===== src/rtl/mcyc_stall_ctrl.sv =====
// Pipeline stall merge plus MAC/divide sequencing for the 5-stage core.
// Optional divider watchdog is built when DIV_TIMEOUT_EN is defined.
module mcyc_stall_ctrl #(
    parameter int DIV_MAX_CYC = 40,
    parameter int CNT_W       = 16
) (
    input  logic             clk,
    input  logic             rst,
    input  logic             id_stallreq_i,
    input  logic             mem_stallreq_i,
    input  logic             ex_mac_i,
    input  logic             ex_div_i,
    input  logic             div_ready_i,
    input  logic             flush_i,
    output logic [5:0]       stall_o,
    output logic             mac_phase_o,
    output logic             div_start_o,
    output logic             div_annul_o,
    output logic             busy_o,
    output logic [CNT_W-1:0] stall_cnt_o,
    output logic             div_timeout_o
);

    localparam logic [1:0] IDLE = 2'd0;
    localparam logic [1:0] MAC2 = 2'd1;
    localparam logic [1:0] DIVW = 2'd2;

    if (DIV_MAX_CYC < 1) begin : g_bad_param
        $error("DIV_MAX_CYC must be at least 1");
    end

    logic [1:0] state, state_nxt;
    logic       ex_stallreq;
    logic       wd_hit;

    always_comb begin
        ex_stallreq = 1'b0;
        case (state)
            IDLE:    ex_stallreq = ex_mac_i | ex_div_i;
            MAC2:    ex_stallreq = 1'b0;
            DIVW:    ex_stallreq = !div_ready_i;
            default: ex_stallreq = 1'b0;
        endcase
    end

    // Flush releases everything; otherwise the deepest requester wins.
    always_comb begin
        stall_o = 6'b000000;
        if (rst || flush_i)       stall_o = 6'b000000;
        else if (mem_stallreq_i)  stall_o = 6'b011111;
        else if (ex_stallreq)     stall_o = 6'b001111;
        else if (id_stallreq_i)   stall_o = 6'b000111;
    end

`ifdef DIV_TIMEOUT_EN
    localparam int WD_W = $clog2(DIV_MAX_CYC + 1);
    localparam logic [WD_W-1:0] WD_LAST = WD_W'(DIV_MAX_CYC - 1);

    logic [WD_W-1:0] wd_cnt;
    logic            timeout_q;

    assign wd_hit        = (state == DIVW) && !div_ready_i && (wd_cnt == WD_LAST);
    assign div_timeout_o = timeout_q;

    always_ff @(posedge clk) begin
        if (rst) begin
            wd_cnt    <= '0;
            timeout_q <= 1'b0;
        end else begin
            if (state != DIVW)    wd_cnt <= '0;
            else if (!div_ready_i) wd_cnt <= wd_cnt + 1'b1;
            if (wd_hit)            timeout_q <= 1'b1;
        end
    end
`else
    assign wd_hit        = 1'b0;
    assign div_timeout_o = 1'b0;
`endif

    // In MAC2 stall_o[3] can only come from MEM; in DIVW it also covers !ready.
    always_comb begin
        state_nxt = state;
        if (flush_i || wd_hit) begin
            state_nxt = IDLE;
        end else begin
            case (state)
                IDLE: begin
                    if (ex_div_i)      state_nxt = DIVW;
                    else if (ex_mac_i) state_nxt = MAC2;
                end
                MAC2:    if (!stall_o[3]) state_nxt = IDLE;
                DIVW:    if (div_ready_i && !stall_o[3]) state_nxt = IDLE;
                default: state_nxt = IDLE;
            endcase
        end
    end

    always_ff @(posedge clk) begin
        if (rst) state <= IDLE;
        else     state <= state_nxt;
    end

    assign mac_phase_o = !rst && (state == MAC2) && !flush_i;
    assign div_start_o = !rst && (state == DIVW);
    assign div_annul_o = !rst && (state == DIVW) && (flush_i || wd_hit);
    assign busy_o      = !rst && (state != IDLE);

    always_ff @(posedge clk) begin
        if (rst)
            stall_cnt_o <= '0;
        else if ((stall_o != 6'b000000) && (stall_cnt_o != {CNT_W{1'b1}}))
            stall_cnt_o <= stall_cnt_o + 1'b1;
    end

endmodule


===== config.mk =====
export PLATFORM = ihp-sg13g2
export DESIGN_NAME = mcyc_stall_ctrl
export DESIGN_NICKNAME = d
export VERILOG_FILES = /design/src/rtl/mcyc_stall_ctrl.sv
export SDC_FILE = /design/constraint.sdc
export NUM_CORES = 1
export LEC_CHECK = 0
export ABC_CLOCK_PERIOD_IN_PS = 2880
export BUFFER_PORTS_ARGS = -buffer_cell sg13g2_buf_2
export CORE_MARGIN = 20
export CORE_UTILIZATION = 43
export CTS_BUF_LIST = sg13g2_buf_16
export DETAILED_ROUTE_END_ITERATION = 6
export GPL_ROUTABILITY_DRIVEN = 0
export GPL_TIMING_DRIVEN = 0
export MAX_ROUTING_LAYER = Metal4
export PLACE_DENSITY_LB_ADDON = 0.12
export SLEW_MARGIN = 10
export SYNTH_ARGS = -nofsm -noshare
export SYNTH_HDL_FRONTEND = slang
export SYNTH_SLANG_ARGS = --single-unit

===== constraint.sdc =====
create_clock -name clk -period 2.88 [get_ports clk]
set_input_delay 0 -clock clk [delete_from_list [all_inputs] [get_ports clk]]
set_output_delay 0 -clock clk [all_outputs]
set_load 0.02 [all_outputs]

==> impl_metrics.env, run 1 <==
export IMPL_critPathKind="reg -> reg"
export IMPL_final_common_cell="buf_2"
export IMPL_clockBufferDepth=2
export IMPL_netlist_instances=120
export IMPL_crit_fanout=6
export IMPL_nets=187
export IMPL_rsz0062_at_grt="false"
export IMPL_yosysSeqAreaShare=0.465
export IMPL_grt_pass1_wl_um=6160
export IMPL_leakagePower_nw=105
export IMPL_crit_path_start="stall_cnt_o[9]$_SDFFE_PP0P_"
export IMPL_clock_tree_root_cell="buf_16"
export IMPL_synth_xor_area_frac=0.0382
export IMPL_fill_cells=207
export IMPL_wl_per_cell_um=21.3
export IMPL_dieArea_sq_um=11300
export IMPL_p_int_w=0.000613
export IMPL_crit_required_ns=2.89
export IMPL_fmax_mhz=690
export IMPL_cts_made_buffers=5
export IMPL_grt_ovfl_total=0
export IMPL_layout_common_cells="buf_2, nor2_1, dfrbpq_1, tiehi, buf_1"
export IMPL_tightestPinTransition_ns=0.349
export IMPL_vias=961
export IMPL_start_kind="flop"
export IMPL_min_period_over_period=0.503
export IMPL_first_iter_violations=42
export IMPL_drt_first_pass_iters=4
export IMPL_core_sq_um=4010
export IMPL_pwr_share_comb=0.052
export IMPL_cts_sinks=18
export IMPL_slowest_stage="nor4_2"
export IMPL_synth_compound_area_frac=0.0612
export IMPL_rows=16
export IMPL_dieWidth_um=106
export IMPL_synth_warnings=1
export IMPL_grt_use_metal4=0
export IMPL_area_delta_synth_final_pct=35.4
export IMPL_ctsHtreeMaxLevel=2
export IMPL_grt_max_degree=9
export IMPL_dpl_cell_count=172
export IMPL_grtUsageTotal=0.0710
export IMPL_finalSetupViolCount=0
export IMPL_io_pins=35
export IMPL_cp_arrival_ns=1.46
export IMPL_critPathCaptureType="flop"
export IMPL_post_cts_setup_buffers=0
export IMPL_start_util=0.474
export IMPL_hold_class="in -> reg"
export IMPL_grtUsagemetal3=0.0731
export IMPL_synth_comb_area_leader="simple AND/OR/NAND/NOR gates"
export IMPL_p_sw_w=0.000115
export IMPL_routed_wl_um=3820
export IMPL_maxSlewViolCount=0
export IMPL_seqPwrFrac=0.478
export IMPL_pwr_share_clk=0.469
export IMPL_critPathMaxStageDelay_ns=0.30
export IMPL_synthesis_area_sq_um=1900
export IMPL_ys_types=26
export IMPL_io_buffers=31
export IMPL_swShare=0.158
export IMPL_busiest_layer="Metal2"
export IMPL_worstHoldStart="ex_mac_i"
export IMPL_cts_hold_buf=0
export IMPL_antenna_found_initial=0
export IMPL_global_route_usage_metal2=0.139
export IMPL_synthSimpleGateAreaFrac=0.326
export IMPL_tritoncts="built"
export IMPL_finalClockSkew_ns=0.00230
export IMPL_vdd_drop_max_mv=2.38
export IMPL_r2r_start="stall_cnt_o[9]$_SDFFE_PP0P_"
export IMPL_clk_pin_slew_worst_paths_ns=0.02
export IMPL_syn_avg_cell_area_sq_um=15.8
export IMPL_nWellTaps=0
export IMPL_hpwl_um=3080
export IMPL_drv_cap=0
export IMPL_layout_drive_gt1_share=0.223
export IMPL_synth_seq_cells=18
export IMPL_maxSlewHeadroom=0.861
export IMPL_diodes=0
export IMPL_setup_tns_ns=0
export IMPL_final_hold_viol_count=0
export IMPL_drc=0
export IMPL_die_height_um=106
export IMPL_outcome="complete, no violations"
export IMPL_fin_crit_ns=1.45
export IMPL_path_cells="nand4_1, nor4_2, a221oi_1, nand3_1, mux2_1"
export IMPL_clk_latency_ns=0.13
export IMPL_drv_fanout=0
export IMPL_instances_no_fill=179
export IMPL_muxShareOfSynthArea=0.0574
export IMPL_ant_nets=0
export IMPL_grt_pass1_vias=973
export IMPL_vias_per_cell=5.37
export IMPL_cts_resized=0
export IMPL_power_density_nw_per_um2=284
registers in the layout (all words and copies together), names as in the netlist:
| register | flops |
|---|---|
| stall_cnt_o | 16 |
| state | 2 |
cells by family (layout without fill, tap and decap cells):
family | count (synthesis) | after routing
AO/OA/AOI/OAI | 11 | 11
XOR/XNOR | 5 | 5
buffers and inverters | 13 | 54
flip-flops | 18 | 18
multiplexers | 6 | 6
other | 2 | 20
AND/OR/NAND/NOR | 65 | 65
worst max-delay path, delay by kind of cell, from the launching register on:
family          cells  cell delay [ns]
mux                 1             0.17
flops               1             0.23
simple gates        3             0.67
compound gates      1             0.25
per-layer routing:
metal	routed length, um	share of wire	vias to the layer above
Metal2	2240	0.59	419
Metal1	-	-	529
Metal3	1510	0.40	13
Metal5	0	0	-
Metal4	67	0.018	0
power by group through the flow:
stage,Combinational (W),Clock (W),Sequential [W]
2_1_floorplan,0.0000218,0,0.000351
3_3_place_gp,0.0000366,0,0.000350
3_5_place_dp,0.0000383,0,0.000351
4_1_cts,0.0000383,0.000347,0.000348
5_1_grt,0.0000431,0.000358,0.000349
6_report,0.0000382,0.000342,0.000348
cell usage after synthesis:
| cell | count | share of area |
|---|---|---|
| nand2_1 | 6 | 0.023 |
| a221oi_1 | 1 | 0.0076 |
| nand4_1 | 3 | 0.017 |
| a22oi_1 | 1 | 0.0057 |
| tiehi | 1 | 0.0038 |
| dfrbpq_1 | 18 | 0.46 |
| and4_1 | 3 | 0.023 |
| xnor2_1 | 5 | 0.038 |
| a21o_1 | 1 | 0.0067 |
| a21oi_2 | 1 | 0.0076 |
| nor3_1 | 10 | 0.048 |
| or3_1 | 1 | 0.0067 |
| buf_1 | 8 | 0.031 |
| nor4_1 | 3 | 0.017 |
| nor4_2 | 3 | 0.034 |
| inv_1 | 5 | 0.014 |
| nand3b_1 | 1 | 0.0067 |
| o21ai_1 | 2 | 0.0096 |
| a21oi_1 | 5 | 0.024 |
| nor2_1 | 18 | 0.069 |
| tielo | 1 | 0.0038 |
| or2_1 | 2 | 0.0096 |
| and2_1 | 2 | 0.0096 |
| nand3_1 | 7 | 0.033 |
| nor2b_1 | 6 | 0.029 |
| mux2_1 | 6 | 0.057 |
final cells by class:
type | instances | area (sq um) | share of cell area
Clock inverter | 2 | 10.9 | 0.00424
Inverter | 5 | 27.2 | 0.0106
Clock buffer | 5 | 227 | 0.0883
Sequential cell | 18 | 882 | 0.343
Multi-Input combinational cell | 87 | 916 | 0.357
Tie cell | 20 | 145 | 0.0565
Buffer | 8 | 58.1 | 0.0226
Timing Repair Buffer | 34 | 303 | 0.118
path summary, 6_finish.rpt:
kind,endpoint,slack (ns),cells past startpoint
max reg2reg,stall_cnt_o[3]$_SDFFE_PP0P_,1.43,5
max,stall_cnt_o[3]$_SDFFE_PP0P_,1.43,5
min,state[0]$_SDFFE_PP0P_,0.08,3
min reg2reg,stall_cnt_o[15]$_SDFFE_PP0P_,0.31,2
stage by stage:
stage | worst slack, ns | hold slack (ns) | instance area, sq um | total power, W | util
floorplan | 1.59 | 0.0955 | 2030 | 0.000373 | -
global placement | 1.47 | 0.202 | 2310 | 0.000387 | 0.577
detailed placement | 1.45 | 0.214 | 2330 | 0.000389 | 0.582
CTS | 1.44 | 0.0712 | 2570 | 0.000733 | 0.641
global route | 1.27 | 0.0913 | 2570 | 0.000750 | 0.641
finish | 1.43 | 0.0767 | 2570 | 0.000729 | 0.641
No activity file was read; power rests on OpenSTA's default activity.
==> run 2, diff against run 1 <==
--- a/config.mk
+++ b/config.mk
@@ -5,7 +5,8 @@
 export SDC_FILE = /design/constraint.sdc
 export NUM_CORES = 1
 export LEC_CHECK = 0
-export ABC_CLOCK_PERIOD_IN_PS = 2880
+export ABC_AREA = 1
+export ABC_CLOCK_PERIOD_IN_PS = 1470
 export BUFFER_PORTS_ARGS = -buffer_cell sg13g2_buf_2
 export CORE_MARGIN = 20
 export CORE_UTILIZATION = 43
==> constraint.sdc (replaced) <==
create_clock -name clk -period 1.47 [get_ports clk]
set_input_delay 0 -clock clk [delete_from_list [all_inputs] [get_ports clk]]
set_output_delay 0 -clock clk [all_outputs]
set_load 0.02 [all_outputs]
==> run 2 against run 1 <==
  * Non-clock buffer count up 26
  * Clock-buffer cell count unchanged
  * Clock power up 95%
  * The run now ends with setup timing unresolved
  * Design area up 24%
  * Critical path depth up 8
  * Global-route usage up 0.50 points
  * Synthesized cell count up 28%
  * Sequential power up 100%
  * Via count up 21%
  * Routed wire length up 20%
  * Worst hold slack about the same
==> impl_metrics.env, run 2 <==
export IMPL_outcome="finished, violations left"
export IMPL_violations="setup timing"
export IMPL_r2r_cells=13
export IMPL_drt_first_pass_iters=4
export IMPL_routed_wl_um=4590
export IMPL_first_iter_violations=60
export IMPL_clk_pin_slew_worst_paths_ns=0.02
export IMPL_power_w=0.00157
export IMPL_drv_cap=0
export IMPL_crit_required_ns=1.48
export IMPL_maxSlewViolCount=0
export IMPL_grt_ovfl_total=0
export IMPL_post_route_util=0.709
export IMPL_slowest_stage="dfrbpq_2"
export IMPL_synth_top_cell_area_share=0.415
export IMPL_vias=1159
export IMPL_final_common_cell="buf_2"
export IMPL_antenna_found_initial=0
export IMPL_power_density_nw_per_um2=493
export IMPL_ys_types=24
export IMPL_timing_rr_end="stall_cnt_o[2]$_SDFFE_PP0P_"
export IMPL_finalSetupViolCount=15
export IMPL_die_height_um=110
export IMPL_yosysSeqAreaShare=0.415
export IMPL_cpMostUsedCell="nor3_2"
export IMPL_critPathCaptureType="flop"
export IMPL_start_kind="flop"
export IMPL_reg2reg_slack_ns=-0.17
export IMPL_path_cells="inv_2, nor3_2, nand4_1, nor3_2, nand4_1, nor3_2, nand3_1, buf_4, buf_8, buf_16, nand3_1, nand2_1, nor2_2"
export IMPL_start_util=0.472
export IMPL_ctsHtreeMaxLevel=2
export IMPL_cts_sinks=18
export IMPL_cts_made_buffers=5
export IMPL_crit_fanout=8
export IMPL_path_buf_inv=4
export IMPL_vdd_drop_max_mv=5.97
export IMPL_hold_class="in -> reg"
export IMPL_muxShareOfSynthArea=0
export IMPL_fin_crit_ns=1.64
export IMPL_largest_register_ffs=16
export IMPL_critPathKind="reg -> reg"
export IMPL_fmax_mhz=608
export IMPL_grt_pass1_vias=1199
export IMPL_synthSimpleGateAreaFrac=0.349
export IMPL_yosysMostFrequentCell="nand2_1"
export IMPL_grt_pass1_wl_um=7240
export IMPL_nWellTaps=0
export IMPL_maxSlewHeadroom=0.924
export IMPL_synth_top_area_cell="dfrbpq_1"
export IMPL_worstHoldStart="ex_div_i"
export IMPL_vias_per_cell=4.91
export IMPL_clk_latency_ns=0.13
export IMPL_yosys_top_cells_count="nand2_1, nor2_1, dfrbpq_1"
export IMPL_fin_area_sq_um=3190
export IMPL_drv_fanout=0
export IMPL_clock_tree_root_cell="buf_16"
export IMPL_rsz0062_at_grt="true"
export IMPL_dpl_worst_slack_ns=-0.679
export IMPL_hold_depth=3
export IMPL_cp_arrival_ns=1.66
export IMPL_final_hold_viol_count=0
export IMPL_syn_avg_cell_area_sq_um=13.9
export IMPL_diodes=0
export IMPL_io_pins=35
export IMPL_rows=17
export IMPL_wl_per_cell_um=19.5
export IMPL_grtUsageTotal=0.0760
export IMPL_place_area_sq_um=2600
export IMPL_dieWidth_um=110
export IMPL_tritoncts="built"
export IMPL_leakagePower_nw=108
export IMPL_layout_common_cells="buf_2, buf_1, nand2_1"
export IMPL_largest_register="stall_cnt_o"
export IMPL_crit_family="simple AND/OR/NAND/NOR gates"
export IMPL_synthTopCellsByArea="dfrbpq_1, nand2_1, xnor2_1"
export IMPL_reg_largest_list="stall_cnt_o: 16 flops, state: 2 flops"
export IMPL_hpwl_um=3320
export IMPL_netlist_instances=153
export IMPL_ant_nets=0
export IMPL_ys_flop_type="dfrbpq_1"
export IMPL_layout_drive_gt1_share=0.360
export IMPL_worstHoldEndpoint="state[1]$_SDFFE_PP0P_"
export IMPL_grt_max_degree=9
export IMPL_nets=244
export IMPL_io_buffers=31
export IMPL_fill_cells=218
export IMPL_synth_seq_cells=18
export IMPL_worst_slack_ns=-0.174
export IMPL_r2r_start="stall_cnt_o[3]$_SDFFE_PP0P_"
export IMPL_synthesis_area_sq_um=2130
export IMPL_synth_comb_area_leader="simple AND/OR/NAND/NOR gates"
export IMPL_synth_warnings=1
export IMPL_core_sq_um=4500
export IMPL_synth_compound_area_frac=0.0589
export IMPL_drc=0
export IMPL_clockBufferDepth=2
export IMPL_tightestPinTransition_ns=0.190
export IMPL_finalClockSkew_ns=0.00238
export IMPL_area_delta_synth_final_pct=50.2
export IMPL_critPathMaxStageDelay_ns=0.19
export IMPL_min_period_over_period=1.12
export IMPL_synth_xor_area_frac=0.0751
export IMPL_dieArea_sq_um=12200
export IMPL_timing_hold_ws_ns=0.0769
## run 2: worst max-delay path by stage
| stage | from | end | slack (ns) | cells past startpoint |
|---|---|---|---|---|
| after floorplan | stall_cnt_o[1]$_SDFFE_PP0P_ | stall_cnt_o[9]$_SDFFE_PP0P_ | -0.20 | 12 |
| after global placement | stall_cnt_o[1]$_SDFFE_PP0P_ | stall_cnt_o[9]$_SDFFE_PP0P_ | -0.41 | 12 |
| after detailed placement | stall_cnt_o[1]$_SDFFE_PP0P_ | stall_cnt_o[2]$_SDFFE_PP0P_ | -0.68 | 13 |
| after CTS | stall_cnt_o[1]$_SDFFE_PP0P_ | stall_cnt_o[9]$_SDFFE_PP0P_ | -0.12 | 13 |
| after global routing | stall_cnt_o[0]$_SDFFE_PP0P_ | stall_cnt_o[2]$_SDFFE_PP0P_ | -0.29 | 13 |
| final | stall_cnt_o[3]$_SDFFE_PP0P_ | stall_cnt_o[2]$_SDFFE_PP0P_ | -0.17 | 13 |
## run 2: through the flow
stage	cells	setup TNS (ns)
final	236	-1.96
after global routing	236	-3.66
after floorplan	171	-2.79
after CTS	237	-1.43
after detailed placement	209	-8.88
after global placement	202	-5.95
## run 2: area by class of cell
| type | instances | area [sq um] | share of cell area |
|---|---|---|---|
| Tie cell | 20 | 145 | 0.0455 |
| Clock inverter | 2 | 10.9 | 0.00341 |
| Sequential cell | 18 | 889 | 0.278 |
| Buffer | 10 | 112 | 0.0352 |
| Clock buffer | 5 | 227 | 0.0710 |
| Multi-Input combinational cell | 109 | 1090 | 0.342 |
| Inverter | 14 | 92.5 | 0.0290 |
| Timing Repair Buffer | 58 | 624 | 0.195 |
## run 2: report_power, final
part           internal, W  switching [W]  total [W]
Sequential        0.000698      0.0000157   0.000713
Combinational    0.0000877       0.000106   0.000193
Clock             0.000498       0.000168   0.000666
## run 2: what timing repair did
| item | in CTS | in global routing |
|---|---|---|
| pin swaps | 11 | 7 |
| resized for setup | 24 | 12 |
| hold buffers | 1 | 0 |
| setup buffers | 27 | 3 |
| endpoints found under the setup margin | 19 | 19 |
| endpoints found under the hold margin | 1 | 0 |
## run 2: tightest hold or removal path: cells and delay by family
kind	cells	cell delay [ns]
compound gates	1	0.06
buf+inv	1	0.07
simple gates	1	0.04
## run 2: routing by layer
metal   wire length (um)  global-route usage
Metal3              1940              0.0791
Metal4               125                   0
Metal2              2530               0.148
Metal5                 0                   -
## run 2: cells by family (layout without fill, tap and decap cells)
| family | after synthesis | in the layout |
|---|---|---|
| DFF | 18 | 18 |
| other | 2 | 20 |
| buffers and inverters | 24 | 89 |
| AOI/OAI and AO/OA | 13 | 13 |
| and+or+nand+nor | 85 | 85 |
| xor gates and xnor gates | 11 | 11 |
